**config.mk**
```make
export PLATFORM = ihp-sg13g2
export DESIGN_NAME = mapper_serial_regfile
export DESIGN_NICKNAME = d
export VERILOG_FILES = /design/src/rtl/mapper_pkg.sv /design/src/rtl/mapper_serial_shifter.sv /design/src/rtl/mapper_serial_regfile.sv
export SDC_FILE = /design/constraint.sdc
export NUM_CORES = 1
export LEC_CHECK = 0
export BUFFER_PORTS_ARGS = -buffer_cell sg13g2_buf_2
export CAP_MARGIN = 0
export CORE_UTILIZATION = 50
export DETAILED_ROUTE_END_ITERATION = 10
export PLACE_DENSITY_LB_ADDON = 0.2
export SYNTH_ARGS = -nofsm -noshare
export SYNTH_HDL_FRONTEND = slang
export SYNTH_SLANG_ARGS = --single-unit
```
**constraint.sdc**
```tcl
create_clock -name ck -period 1.6 [get_ports ck]
set_input_delay 0.32 -clock ck [delete_from_list [all_inputs] [get_ports ck]]
set_output_delay 0.32 -clock ck [all_outputs]
set_load 0.01 [all_outputs]
```
**src/rtl/mapper_pkg.sv**
```systemverilog
// Shared constants and helpers for the serial-load mapper register file.
// Defaults reproduce the MMC1 load register and its four targets.
package mapper_pkg;

  localparam int MMC1_DATA_W = 5;
  localparam int MMC1_NUM_REGS = 4;
  localparam logic [4:0] MMC1_CTRL_RESET = 5'h0C;

  typedef enum logic [1:0] {
    WR_NONE,
    WR_SHIFT,
    WR_LAST,
    WR_RESET
  } wr_kind_e;

  function automatic int clog2(input int v);
    int r;
    r = 0;
    for (int i = 0; i < 31; i++) begin
      if ((1 << i) < v) r = i + 1;
    end
    return r;
  endfunction

endpackage

```
**src/rtl/mapper_serial_shifter.sv**
```systemverilog
// Serial bit collector: consecutive-write filter, LSB-first shift
// register and bit counter; flags a completed word or a reset-bit write.
module mapper_serial_shifter
  import mapper_pkg::*;
#(
  parameter int DATA_W = MMC1_DATA_W,
  parameter bit CONSEC_FILTER = 1'b1,
  parameter int CNT_W = clog2(DATA_W)
) (
  input  logic              ck,
  input  logic              res,
  input  logic              wr_en,
  input  logic              wr_d7,
  input  logic              wr_d0,
  output logic              word_valid,
  output logic [DATA_W-1:0] word,
  output logic              ctrl_or,
  output logic [CNT_W-1:0]  shift_cnt
);

  logic [DATA_W-2:0] sr_q, sr_d;
  logic [CNT_W-1:0]  cnt_q, cnt_d;
  logic              prev_q;
  logic              accept;
  logic              full;
  wr_kind_e          kind;

  always_comb begin
    accept = wr_en & ~(CONSEC_FILTER & prev_q);
    full = (cnt_q == CNT_W'(DATA_W - 1));
    kind = WR_NONE;
    unique case (1'b1)
      ~accept:                  kind = WR_NONE;
      accept & wr_d7:           kind = WR_RESET;
      accept & ~wr_d7 & full:   kind = WR_LAST;
      accept & ~wr_d7 & ~full:  kind = WR_SHIFT;
    endcase
  end

  always_comb begin
    sr_d = sr_q;
    cnt_d = cnt_q;
    unique case (kind)
      WR_SHIFT: begin
        // new bit enters at the top so bit 0 ends up in the LSB
        sr_d = sr_q >> 1;
        sr_d[DATA_W-2] = wr_d0;
        cnt_d = cnt_q + CNT_W'(1);
      end
      WR_LAST, WR_RESET: begin
        sr_d = '0;
        cnt_d = '0;
      end
      default: ;
    endcase
  end

  always_ff @(posedge ck) begin
    if (res) begin
      sr_q <= '0;
      cnt_q <= '0;
      prev_q <= 1'b0;
    end else begin
      sr_q <= sr_d;
      cnt_q <= cnt_d;
      prev_q <= wr_en;
    end
  end

  assign word = {wr_d0, sr_q};
  assign word_valid = (kind == WR_LAST);
  assign ctrl_or = (kind == WR_RESET);
  assign shift_cnt = cnt_q;

endmodule

```
**src/rtl/mapper_serial_regfile.sv**
```systemverilog
// Serial-load register file: assembled words commit into the register
// addressed by the final write; reset-bit writes OR a mask into reg 0.
module mapper_serial_regfile
  import mapper_pkg::*;
#(
  parameter int DATA_W = MMC1_DATA_W,
  parameter int NUM_REGS = MMC1_NUM_REGS,
  parameter int ADDR_W = clog2(NUM_REGS),
  parameter logic [DATA_W-1:0] CTRL_RESET = DATA_W'(MMC1_CTRL_RESET),
  parameter logic [DATA_W-1:0] CTRL_OR_MASK = DATA_W'(MMC1_CTRL_RESET),
  parameter bit CONSEC_FILTER = 1'b1
) (
  input  logic                       ck,
  input  logic                       res,
  input  logic                       wr_en,
  input  logic [ADDR_W-1:0]          wr_addr,
  input  logic                       wr_d7,
  input  logic                       wr_d0,
  output logic [NUM_REGS*DATA_W-1:0] regs,
  output logic                       commit,
  output logic [ADDR_W-1:0]          commit_idx,
  output logic [clog2(DATA_W)-1:0]   shift_cnt
);

  logic [DATA_W-1:0] regs_q [NUM_REGS];
  logic [DATA_W-1:0] regs_d [NUM_REGS];
  logic              commit_q, commit_d;
  logic [ADDR_W-1:0] idx_q, idx_d;
  logic              word_valid;
  logic [DATA_W-1:0] word;
  logic              ctrl_or;
  logic              hit;

  mapper_serial_shifter #(
    .DATA_W        (DATA_W),
    .CONSEC_FILTER (CONSEC_FILTER)
  ) u_shifter (
    .ck         (ck),
    .res        (res),
    .wr_en      (wr_en),
    .wr_d7      (wr_d7),
    .wr_d0      (wr_d0),
    .word_valid (word_valid),
    .word       (word),
    .ctrl_or    (ctrl_or),
    .shift_cnt  (shift_cnt)
  );

  // out-of-range addresses match no register, so the word is dropped
  always_comb begin
    regs_d = regs_q;
    hit = 1'b0;
    if (ctrl_or) regs_d[0] = regs_q[0] | CTRL_OR_MASK;
    for (int i = 0; i < NUM_REGS; i++) begin
      if (word_valid && (wr_addr == ADDR_W'(i))) begin
        regs_d[i] = word;
        hit = 1'b1;
      end
    end
    commit_d = hit;
    idx_d = hit ? wr_addr : idx_q;
  end

  always_ff @(posedge ck) begin
    if (res) begin
      for (int i = 0; i < NUM_REGS; i++) begin
        regs_q[i] <= (i == 0) ? CTRL_RESET : '0;
      end
      commit_q <= 1'b0;
      idx_q <= '0;
    end else begin
      regs_q <= regs_d;
      commit_q <= commit_d;
      idx_q <= idx_d;
    end
  end

  always_comb begin
    regs = '0;
    for (int i = 0; i < NUM_REGS; i++) begin
      regs[i*DATA_W +: DATA_W] = regs_q[i];
    end
  end

  assign commit = commit_q;
  assign commit_idx = idx_q;

endmodule

```
; ---- Word-level counts from Yosys, hierarchy flattened
; Index checks and enable logic that the tools add are counted.
[word_totals]
in_bits = 7
out_inout_bits = 26
elab_cells = 44
reg_bits = 31
[classes]
muxes = 9
n_reduce_logical = 8
n_eq_ne = 7
add_sub_neg = 1
bitwise = 9
[op_table]
columns = cell, n
row1 = 2-bit equality test (second input constant), 4
row2 = 2-bit case mux with 4 select lines, 1
row3 = 4-bit case mux with 2 select lines, 1
row4 = 3-bit case mux with 2 select lines, 1
row5 = 1-bit bitwise AND, 5
row6 = 5-bit 2-to-1 mux, 1
row7 = 2-bit by 1-bit equality test with 1-bit output (second input constant), 2
row8 = 1-bit logical AND, 4
row9 = 1-bit 2-to-1 mux, 4
row10 = 4-bit 2-to-1 mux, 1
row11 = 1-bit inverter, 4
row12 = 2-bit nonzero test, 2
row13 = 3-bit by 1-bit adder with 3-bit output (second input constant), 1
row14 = 3-bit equality test (second input constant), 1
row15 = 2-bit zero test, 1
row16 = 2-bit OR reduction, 1

; ---- Logic depth before layout (Yosys ltp)
; Gate-level depths: netlist (run 1).
[logic_depth]
depth_word = 11
mapped_depth = 5
depth_no_buf = 3

; ---- Hierarchy
; From an unflattened synthesis (run 1), not the netlist that was laid out.
[unflattened]
hier_cells = 137
hier_area_um2 = 2638.1
[by_module_without_submodules]
columns = module, instances, cells_each, seq_area_each_um2, area_each_um2
row1 = mapper_serial_regfile, 1, 94, 1126.7, 1926.9
row2 = mapper_serial_shifter, 1, 43, 391.9, 711.2

; ---- Worst setup path before layout (run 1)
; Ideal clock, no wire load.
[synth_timing]
kind = input port to flip-flop
start = input wr_en
end = register idx_q[0], in the netlist commit_idx[0]
setup_ps = 122
arrival_time_ps = 903
setup_slack_ps = 575
path_buffers = 1
t_required_ps = 1478
path_stages = 4
cell_sequence = nor2b_2 -> and4_1 -> buf_8 -> mux2_1
[synth_via]
elab_chain_len = 10
word_cells_on_any_way = 16
cone_classes = eq/ne (1) / mux (5) / bitwise (6) / reduce/logical (4)
[synth_rtl]
columns = item, line
row1 = "start, declared", mapper_serial_regfile.sv:15  ; input logic wr_en,
row2 = 1-bit bitwise AND (*), mapper_serial_shifter.sv:29  ; accept = wr_en & ~(CONSEC_FILTER & prev_q);
row3 = 1-bit bitwise AND, "mapper_serial_shifter.sv:35, mapper_serial_shifter.sv:36"
row4 = "1-bit bitwise AND, on equally long branches", "mapper_serial_shifter.sv:36, mapper_serial_shifter.sv:35"
row5 = 2-bit case mux with 4 select lines (*), mapper_serial_shifter.sv:32  ; unique case (1'b1)
row6 = 2-bit equality test (*), mapper_serial_shifter.sv:71  ; assign word_valid = (kind == WR_LAST);
row7 = 1-bit logical AND, mapper_serial_regfile.sv:55  ; if (word_valid && (wr_addr == ADDR_W'(i))) begin
row8 = 1-bit 2-to-1 mux (3 in a row), mapper_serial_regfile.sv:55
row9 = 1-bit 2-to-1 mux (*), mapper_serial_regfile.sv:55
row10 = "end signal, assigned", mapper_serial_regfile.sv:74  ; idx_q <= idx_d;
row11 = "end, declared", mapper_serial_regfile.sv:28  ; logic [ADDR_W-1:0] idx_q, idx_d;
; Every way passes the cells marked *; elsewhere a longest branch is shown, timed or not.
; A chain may end at the register's enable or synchronous reset.

; ---- Worst setup path in the final report (run 1)
[layout_timing]
start = register u_shifter.cnt_q[2], in the netlist u_shifter.shift_cnt[2]
end = register regs_q, in the netlist regs[10]
[layout_via]
elab_chain_len = 6
word_cells_on_any_way = 7
cone_classes = eq/ne (2) / mux (1) / bitwise (3) / reduce/logical (1)
[layout_rtl]
columns = item, line
row1 = "start, declared", mapper_serial_shifter.sv:22  ; logic [CNT_W-1:0] cnt_q, cnt_d;
row2 = "start signal, assigned", mapper_serial_shifter.sv:65  ; cnt_q <= cnt_d;
row3 = 3-bit equality test (*), mapper_serial_shifter.sv:30  ; full = (cnt_q == CNT_W'(DATA_W - 1));
row4 = 1-bit inverter, mapper_serial_shifter.sv:36  ; accept & ~wr_d7 & ~full: kind = WR_SHIFT;
row5 = 1-bit bitwise AND, mapper_serial_shifter.sv:36
row6 = 2-bit case mux with 4 select lines (*), mapper_serial_shifter.sv:32
row7 = 2-bit equality test (*), mapper_serial_shifter.sv:71
row8 = 1-bit logical AND (*), mapper_serial_regfile.sv:55
row9 = "end signal, assigned by index", mapper_serial_regfile.sv:67  ; regs_q[i] <= (i == 0) ? CTRL_RESET : '0;
row10 = "end signal, assigned", mapper_serial_regfile.sv:72  ; regs_q <= regs_d;
row11 = "end, declared", mapper_serial_regfile.sv:25  ; logic [DATA_W-1:0] regs_q [NUM_REGS];
; Marks and branches as above.

==> results of run 1 <==
[power by group]
part,internal (mW),total [mW],switching (mW)
registers,1.05,1.05,0.00318
logic,0.0187,0.0549,0.0362
clock network,0.207,0.384,0.177
total,1.27,1.49,0.216
[critical path, cell delays in order (launching register included)]
cell and delay [ps]:
dfrbpq_1 250, and2_1 130, nand4_1 320, mux2_1 210
[per-layer routing]
metal / routed length [um] / track usage (%) / part of all wire (%) / vias to the layer above
Metal4: 72 / 0 / 1.5 / 0
Metal2: 2790 / 16.6 / 57 / 496
Metal3: 2020 / 9.00 / 41 / 22
Metal5: 0 / 0 / 0 / -
Metal1: - / - / - / 626
[cells in the final DEF, fill, tap and decap left out, drive strengths merged]
cell / netlist / routed
o21ai: 4 / 4
and4: 2 / 2
nand4: 3 / 3
or4: 5 / 5
nand2b: 2 / 2
nand2: 7 / 7
inv: 7 / 8
nand3: 1 / 1
nand3b: 1 / 1
mux2: 23 / 23
a21oi: 1 / 1
or2: 4 / 4
buf: 10 / 52
tiehi: 1 / 31
dfrbpq: 31 / 31
and2: 1 / 1
nor4: 3 / 3
nor2: 5 / 5
nor3: 2 / 2
a21o: 1 / 1
nor2b: 31 / 31
[registers in the layout (all words and copies together), names as in the netlist]
signal / cells
u_shifter.shift_cnt: 3
regs: 20
commit_idx: 2
u_shifter.prev_q: 1
u_shifter.sr_q: 4
commit: 1
[final cells by class]
cell class | instances | area (um2)
clock inverter | 1 | 5.44
multi-input combinational | 96 | 1120
fill | 287 | 1930
inverter | 7 | 38.1
sequential | 31 | 1520
clock buffer | 9 | 131
timing repair buffer | 43 | 370
tie | 31 | 225
[logic make-up after synthesis]
logic type | after synthesis | synth area share, %
AO/OA/AOI/OAI | 6 | 2.08
buffers and inverters | 17 | 5.07
flip-flops | 31 | 54.5
multiplexers | 23 | 15.0
other | 1 | 0.260
AND/OR/NAND/NOR | 67 | 23.2
[worst paths after layout]
kind | from | end | slack [ps]
setup / recovery | u_shifter.shift_cnt[2] | regs[10] | 560
hold reg to reg | commit_idx[1] | commit_idx[1] | 380
setup reg to reg | u_shifter.shift_cnt[2] | regs[10] | 560
hold / removal | wr_en | u_shifter.prev_q | 290
[metrics by stage]
step / total power [mW] / cells
after floorplan: 1.09 / 175
after global placement: 1.11 / 208
after detailed placement: 1.11 / 208
after CTS: 1.50 / 218
after global routing: 1.54 / 218
final: 1.49 / 218
==> run_results.csv, run 1 <==
group,metric,value,unit
yosys,ys_seq_elements,31,
setup_path,required,1700,ps
layout,syn_to_final_growth,22.3,%
layout,layout-drive-gt1-share,19.7,%
setup_path,cp-end-kind,"flip-flop",
layout,antenna_cells,0,
grt,grt_pass1_vias,1244,
run_status,outcome,"completed",
yosys,synth_top_cell_area_share,54.5,%
placement,gp_congestion,0.504,
cts,path_clk_slew,40,ps
cts,cts_tree,"done",
yosys,synth_cell_types,26,
cts,postCtsSetupRepairBufs,0,
grt,grt_first_pass_wirelength,7860,um
route,vias_per_cell,5.25,
timing,tightest_slew,347,ps
yosys,synth_top_cells_by_area,"dfrbpq_1 (54%), mux2_1 (15%), nor2b_1 (9.8%), or4_1 (2.6%), nand2_1 (1.8%)",
route,vias,1144,
grt,grt_max_degree,9,
cts,ctsHoldBuffers,0,
cts,cts_resized,0,
timing,timing.hold.ws,287,ps
route,wl,4880,um
timing,maxSlewViolCount,0,
floorplan,start_util,52.2,%
timing,setup_viol,0,
power,p_leak,135,nW
placement,placed_area,3270,um2
layout,layout.nets,226,
route,postRouteAntennaNets,0,
power,power_density,436,nW/um2
route,dr.pass1.iters,4,
timing,rsz0062_at_grt,"false",
yosys,yosysWarnings,1,
timing,skew,5.87,ps
yosys,synthesis.area,2790,um2
timing,slew_headroom,86.2,%
placement,port_buffers,32,
floorplan,tapCellCount,0,
yosys,yosysTopAreaCell,"dfrbpq_1",
route,drc,0,
yosys,syn_inst,145,
grt,overflow,0,
route,routedWlPerCell,22.4,um
placement,place_ws,392,ps
floorplan,design.die.area,12000,um2
timing,drv_fanout,0,
floorplan,coreArea,5340,um2
cts,root_buffer,"buf_4",
timing,timing.final.ws_setup,563,ps
yosys,yosysSeqAreaShare,54.5,%
worst_hold_path,hold-path-cell-count,2,
cts,cts.sinks,31,
setup_path,crit_type,"flip-flop to flip-flop",
floorplan,pin_count,33,
setup_path,arrival,1130,ps
timing,tns,0,ps
yosys,synth_common_cells,"dfrbpq_1 (31), nor2b_1 (30), mux2_1 (23)",
layout,stdcell_area,3410,um2
timing,fin_crit_sh,64.8,%
timing,period_minus_slack,1040,ps
floorplan,rows,19,
grt,track_usage,6.15,%
route,drtIter0Drc,44,
flow_run,cap_violations,0,
placement,dp_hpwl,3820,um
cts,cts_made_buffers,9,
cts,cts_buffer_depth,2,
timing,hold_viol,0,
floorplan,die_width,110,um
worst_hold_path,hp-class,"primary input to flip-flop",
yosys,ys_dominant_reg_cell,"dfrbpq_1",
grt,antenna_found_initial,0,
yosys,syn_area_per_cell,19.2,um2
cts,htreeDepth,3,
yosys,post-synth-top-count-cell,"dfrbpq_1",
setup_path,reg2reg_depth,3,
layout,final_core_util,63.8,%
timing,max_freq,964,MHz
floorplan,die-height,110,um
power,ir_worst_vdd,2.19,mV
cts,clkLatencyLatePin,220,ps
setup_path,critPathMaxFanout,7,
setup_path,crit_path_start_kind,"flip-flop",
No activity file was read; power rests on OpenSTA's default activity.
==> run 2: changes to the inputs <==
--- a/config.mk
+++ b/config.mk
@@ -7,7 +7,7 @@
 export LEC_CHECK = 0
 export BUFFER_PORTS_ARGS = -buffer_cell sg13g2_buf_2
 export CAP_MARGIN = 0
-export CORE_UTILIZATION = 50
+export CORE_UTILIZATION = 49
 export DETAILED_ROUTE_END_ITERATION = 10
 export PLACE_DENSITY_LB_ADDON = 0.2
 export SYNTH_ARGS = -nofsm -noshare
==> constraint.sdc (replaced) <==
create_clock -name ck -period 0.95 [get_ports ck]
set_input_delay 0.19 -clock ck [delete_from_list [all_inputs] [get_ports ck]]
set_output_delay 0.19 -clock ck [all_outputs]
set_load 0.01 [all_outputs]
==> run 2 against run 1 <==
Compared with the run above: sequential share of layout area decreased by 1.4 points; critical endpoint is now regs[16]; non-clock buffer count increased by 9; clock skew decreased by 1.7 ps; die area increased by 1.4%; final area increased by 3.2%.
==> run_results.csv, run 2 (synthesis results as in run 1) <==
group,metric,value,unit
timing,drv_fanout,0,
timing,fin_crit_sh,92.7,%
setup_path,cp-startpoint,"u_shifter.shift_cnt[0]",
placement,gp_congestion,0.510,
timing,tns,0,ps
route,dr.pass1.iters,4,
timing,maxSlewViolCount,0,
cts,clkLatencyLatePin,220,ps
cts,cts_tree,"done",
setup_path,max_stage_delay,270,ps
power,power_density,718,nW/um2
setup_path,crit_path_top_delay_cell,"and4_2",
setup_path,path_buf_inv,0,
setup_path,critPathMaxFanout,5,
route,wirelength_metal2,2670,um
timing,rsz0062_at_grt,"false",
worst_hold_path,min_from,"wr_en",
route,wl_metal3,2110,um
flow_run,cap_violations,0,
run_status,outcome,"completed",
floorplan,die-height,110,um
placement,dp_hpwl,3820,um
layout,layout_common_cells,"buf_2 (38), dfrbpq_1 (31), tiehi (31), nor2b_1 (29), mux2_1 (23)",
cts,cts_resized,0,
floorplan,coreArea,5380,um2
layout,final_common_cell,"buf_2",
power,p_leak,132,nW
layout,antenna_cells,0,
cts,cts_made_buffers,9,
cts,cts_buffer_depth,2,
layout,layout.nets,235,
grt,grt_pass1_vias,1220,
route,vias_per_cell,5.13,
floorplan,design.die.area,12200,um2
setup_path,crit_type,"flip-flop to flip-flop",
cts,cts.sinks,31,
worst_hold_path,hp-class,"primary input to flip-flop",
grt,grt_max_degree,9,
route,postRouteAntennaNets,0,
setup_path,crit_path_start_kind,"flip-flop",
placement,placed_area,3370,um2
worst_hold_path,hold-path-cell-count,3,
grt,antenna_found_initial,0,
timing,period_minus_slack,880,ps
timing,slew_headroom,88.5,%
setup_path,crit_chain,"nor2b_1 -> and4_2 -> mux2_1",
route,wl,4900,um
cts,path_clk_slew,40,ps
cts,root_buffer,"buf_4",
grt,track_usage,6.03,%
route,drc,0,
placement,port_buffers,32,
worst_hold_path,hold_path_end,"u_shifter.prev_q",
cts,ctsHoldBuffers,0,
timing,skew,4.15,ps
floorplan,tapCellCount,0,
setup_path,arrival,980,ps
setup_path,cp_top_family,"simple AND/OR/NAND/NOR gates",
layout,final_cell_count_no_fill,227,
timing,setup_viol,0,
route,routedWlPerCell,21.6,um
timing,max_freq,1140,MHz
layout,fillCellCount,281,
grt,overflow,0,
timing,hold_viol,0,
route,wl_metal4,120,um
route,drtIter0Drc,75,
layout,syn_to_final_growth,26.2,%
setup_path,reg2reg_slack,70,ps
cts,htreeDepth,3,
setup_path,reg2reg_depth,3,
floorplan,pin_count,33,
setup_path,r2r-end,"regs[16]",
setup_path,required,1050,ps
layout,largest_register_ffs,20,
floorplan,rows,19,
route,vias,1165,
cts,postCtsSetupRepairBufs,0,
placement,dp.cells,217,
setup_path,r2r-start,"u_shifter.shift_cnt[0]",
layout,layout-drive-gt1-share,23.8,%
setup_path,cp-end-kind,"flip-flop",
layout,stdcell_area,3520,um2
power,ir_worst_vdd,6.47,mV
grt,grt_first_pass_wirelength,7690,um
timing,tightest_slew,289,ps
floorplan,start_util,51.9,%
floorplan,die_width,110,um
[run 2: worst max path at each step]
stage / end / slack (ps) / cells past startpoint
2_1_floorplan: commit_idx[0] / 60 / 4
3_3_place_gp: regs[16] / -10 / 4
3_5_place_dp: u_shifter.shift_cnt[2] / -50 / 5
4_1_cts: regs[16] / 40 / 3
5_1_grt: u_shifter.sr_q[0] / 2 / 4
6_report: regs[16] / 70 / 3
[run 2: worst min-delay path: stages]
cell	delay, ps
buf_2	60
buf_1	80
nor2b_1	70
[run 2: per-layer routing]
metal / up-vias / part of all wire [%] / global-route usage, %
Metal1: 645 / - / -
Metal2: 502 / 54 / 15.3
Metal3: 18 / 43 / 9.34
Metal4: 0 / 2.5 / 0.277
Metal5: - / 0 / 0
[run 2: final cells by class]
| type | count | area [um2] | share of cell area, % |
|---|---|---|---|
| inverters | 7 | 38.1 | 1.08 |
| multi-input cells | 96 | 1140 | 32.4 |
| clock inverters | 1 | 5.44 | 0.155 |
| clock buffers | 9 | 131 | 3.71 |
| flip-flops and latches | 31 | 1520 | 43.1 |
| tie cells | 31 | 225 | 6.39 |
| repair buffers | 52 | 463 | 13.1 |
[run 2: stage by stage]
step	setup WS, ps	power, mW	hold WS (ps)	utilization (%)
floorplan	55.3	1.84	280	-
global placement	-14.4	1.88	370	62.6
detailed placement	-46.1	1.88	373	62.6
CTS	38.1	2.54	204	65.1
global route	1.60	2.62	195	65.5
finish	69.6	2.53	216	65.5
[run 2: report_power, final]
group | internal (mW) | switching [mW]
clock | 0.349 | 0.311
sequential | 1.76 | 0.00412
combinational | 0.0394 | 0.0639
total | 2.15 | 0.379
==> run 3: changes to the inputs <==
--- a/config.mk
+++ b/config.mk
@@ -5,9 +5,10 @@
 export SDC_FILE = /design/constraint.sdc
 export NUM_CORES = 1
 export LEC_CHECK = 0
+export ABC_AREA = 1
 export BUFFER_PORTS_ARGS = -buffer_cell sg13g2_buf_2
 export CAP_MARGIN = 0
-export CORE_UTILIZATION = 49
+export CORE_UTILIZATION = 48
 export DETAILED_ROUTE_END_ITERATION = 10
 export PLACE_DENSITY_LB_ADDON = 0.2
 export SYNTH_ARGS = -nofsm -noshare
==> run 3 against run 2 <==
Compared with the run above: the run now ends with negative setup slack unresolved; clock skew about the same; critical path depth increased by 6; sequential share of layout area decreased by 0.22 points; first-iteration DRC count increased by 1.3%; global-route usage increased by 0.53 points; largest cell class unchanged; sequential power about the same; sequential cell count unchanged; count of clock-buffer cells in the layout unchanged; critical endpoint is now regs[15]; wire length increased by 5.4%; critical path type unchanged.
==> run_results.csv, run 3 <==
group,metric,value,unit
yosys,synth_cell_types,21,
layout,layout_common_cells,"buf_2 (39), tiehi (31), dfrbpq_1 (28), nor2_1 (22), buf_1 (18)",
run_status,outcome,"finished with violations",
yosys,yosysSeqAreaShare,59.4,%
floorplan,start_util,51.9,%
cts,cts.sinks,31,
yosys,syn_area_per_cell,16.9,um2
setup_path,crit_type,"flip-flop to flip-flop",
yosys,post-synth-top-count-cell,"dfrbpq_1",
floorplan,design.die.area,11700,um2
yosys,synth_top_cells_by_area,"dfrbpq_1 (59%), nor2_1 (8.5%), nand2_1 (5.1%), nor3_1 (4.6%), a21oi_1 (4.3%)",
grt,grt_max_degree,9,
timing,timing.hold.ws,132,ps
timing,skew,4.06,ps
floorplan,tapCellCount,0,
yosys,yosysTopAreaCell,"dfrbpq_1",
power,comb_power_share,4.1,%
power,switching_share,15.3,%
power,p_leak,106,nW
setup_path,crit_chain,"inv_2 -> nand2_2 -> nor2_2 -> nand2_2 -> buf_2 -> nor3_2 -> buf_2 -> nor2_2 -> nor3_2",
route,vias_per_cell,5.09,
layout,largest_register_ffs,20,
power,power_density,717,nW/um2
layout,layout-drive-gt1-share,38.7,%
yosys,ys_dominant_reg_cell,"dfrbpq_1",
layout,fillCellCount,235,
setup_path,required,1040,ps
floorplan,pin_count,33,
cts,path_clk_slew,40,ps
route,postRouteAntennaNets,0,
timing,max_freq,990,MHz
setup_path,crit_path_start_kind,"flip-flop",
cts,root_buffer,"buf_4",
setup_path,critPathMaxFanout,4,
floorplan,coreArea,4930,um2
layout,antenna_cells,0,
layout,seqCellArea,1520,um2
power,p_sw,0.388,mW
power,internal_power,2.16,mW
route,drc,0,
setup_path,cp-end-kind,"flip-flop",
timing,rsz0062_at_grt,"true",
setup_path,crit_path_top_delay_cell,"dfrbpq_2",
floorplan,rows,18,
timing,hold_viol,0,
route,routedWlPerCell,20.8,um
cts,cts_made_buffers,9,
timing,timing.final.ws_setup,-60.3,ps
timing,slew_headroom,91.1,%
run_status,violations,"negative setup slack",
floorplan,die-height,108,um
setup_path,path_buf_inv,3,
power,pwr-share-seq,70.3,%
flow_run,cap_violations,0,
worst_hold_path,hp-class,"primary input to flip-flop",
cts,clkLatencyLatePin,220,ps
timing,drv_fanout,0,
power,power,2.54,mW
yosys,syn_inst,151,
grt,grt_pass1_vias,1334,
yosys,synthesis.area,2560,um2
power,ir_worst_vdd,3.95,mV
timing,fin_crit_sh,106,%
layout,final_cell_count_no_fill,248,
timing,tightest_slew,222,ps
grt,track_usage,6.56,%
grt,grt_first_pass_wirelength,8360,um
route,dr.pass1.iters,4,
layout,layout.nets,256,
placement,dp_hpwl,3730,um
layout,final_core_util,72.0,%
setup_path,arrival,1100,ps
timing,maxSlewViolCount,0,
floorplan,die_width,108,um
yosys,synth_top_cell_area_share,59.4,%
route,drtIter0Drc,76,
grt,overflow,0,
cts,cts_buffer_depth,2,
timing,period_minus_slack,1010,ps
cts,cts_tree,"done",
yosys,ys_seq_elements,31,
timing,setup_viol,16,
layout,syn_to_final_growth,38.8,%
layout,multi_input_area,991,um2
route,wl,5160,um
cts,htreeDepth,3,
placement,place_ws,-140,ps
route,vias,1263,
grt,antenna_found_initial,0,
placement,port_buffers,32,
setup_path,max_stage_delay,190,ps
power,p_clk_share,25.6,%
placement,dp.cells,230,
placement,gp_congestion,0.480,
yosys,synth_common_cells,"dfrbpq_1 (31), nor2_1 (30), nand2_1 (18)",
layout,final_common_cell,"buf_2",
yosys,yosysWarnings,1,
setup_path,cp_top_family,"simple AND/OR/NAND/NOR gates",
## run 3: power by group through the flow
stage | sequential, mW | clock, mW | combinational (mW)
final | 1.79 | 0.651 | 0.105
after detailed placement | 1.80 | 0 | 0.0941
after global routing | 1.79 | 0.722 | 0.117
after floorplan | 1.80 | 0 | 0.0572
after global placement | 1.80 | 0 | 0.0923
after CTS | 1.79 | 0.664 | 0.0974
## run 3: kinds of logic after synthesis
| family | share of synthesized area (%) |
|---|---|
| and+or+nand+nor | 27.8 |
| DFF | 59.4 |
| buffers and inverters | 5.74 |
| AOI/OAI and AO/OA | 5.67 |
| xor gates and xnor gates | 1.13 |
| other | 0.284 |
## run 3: area by class of cell
cell class,instances,area share (%)
clock buffers,9,3.68
clock inverters,1,0.153
inverters,15,3.47
multi-input cells,100,27.9
flip-flops and latches,31,42.9
tie cells,31,6.34
repair buffers,61,15.5
## run 3: metal layers
metal	GRT usage [%]	wire length [um]
Metal4	0	54
Metal5	0	0
Metal2	18.5	3070
Metal3	8.99	2030
## run 3: timing repair
action,4_1_cts,5_1_grt
pin swaps,16,11
setup buffers,6,2
gates resized for setup,9,29
hold buffers,0,0
setup endpoints to repair,14,28
## run 3: final timing paths
| path | startpoint | end | slack, ps | cells after the start |
|---|---|---|---|---|
| min | wr_en | u_shifter.prev_q | 130 | 2 |
| max | u_shifter.shift_cnt[0] | regs[15] | -60 | 9 |
| min reg2reg | regs[16] | regs[16] | 310 | 2 |
| max reg2reg | u_shifter.shift_cnt[0] | regs[15] | -60 | 9 |
## run 3: per-stage QoR
stage	TNS [ps]	instance area (um2)
after floorplan	0	2780
after global placement	-1010	3200
after detailed placement	-1880	3200
after CTS	-295	3410
after global routing	-2040	3550
final	-513	3550
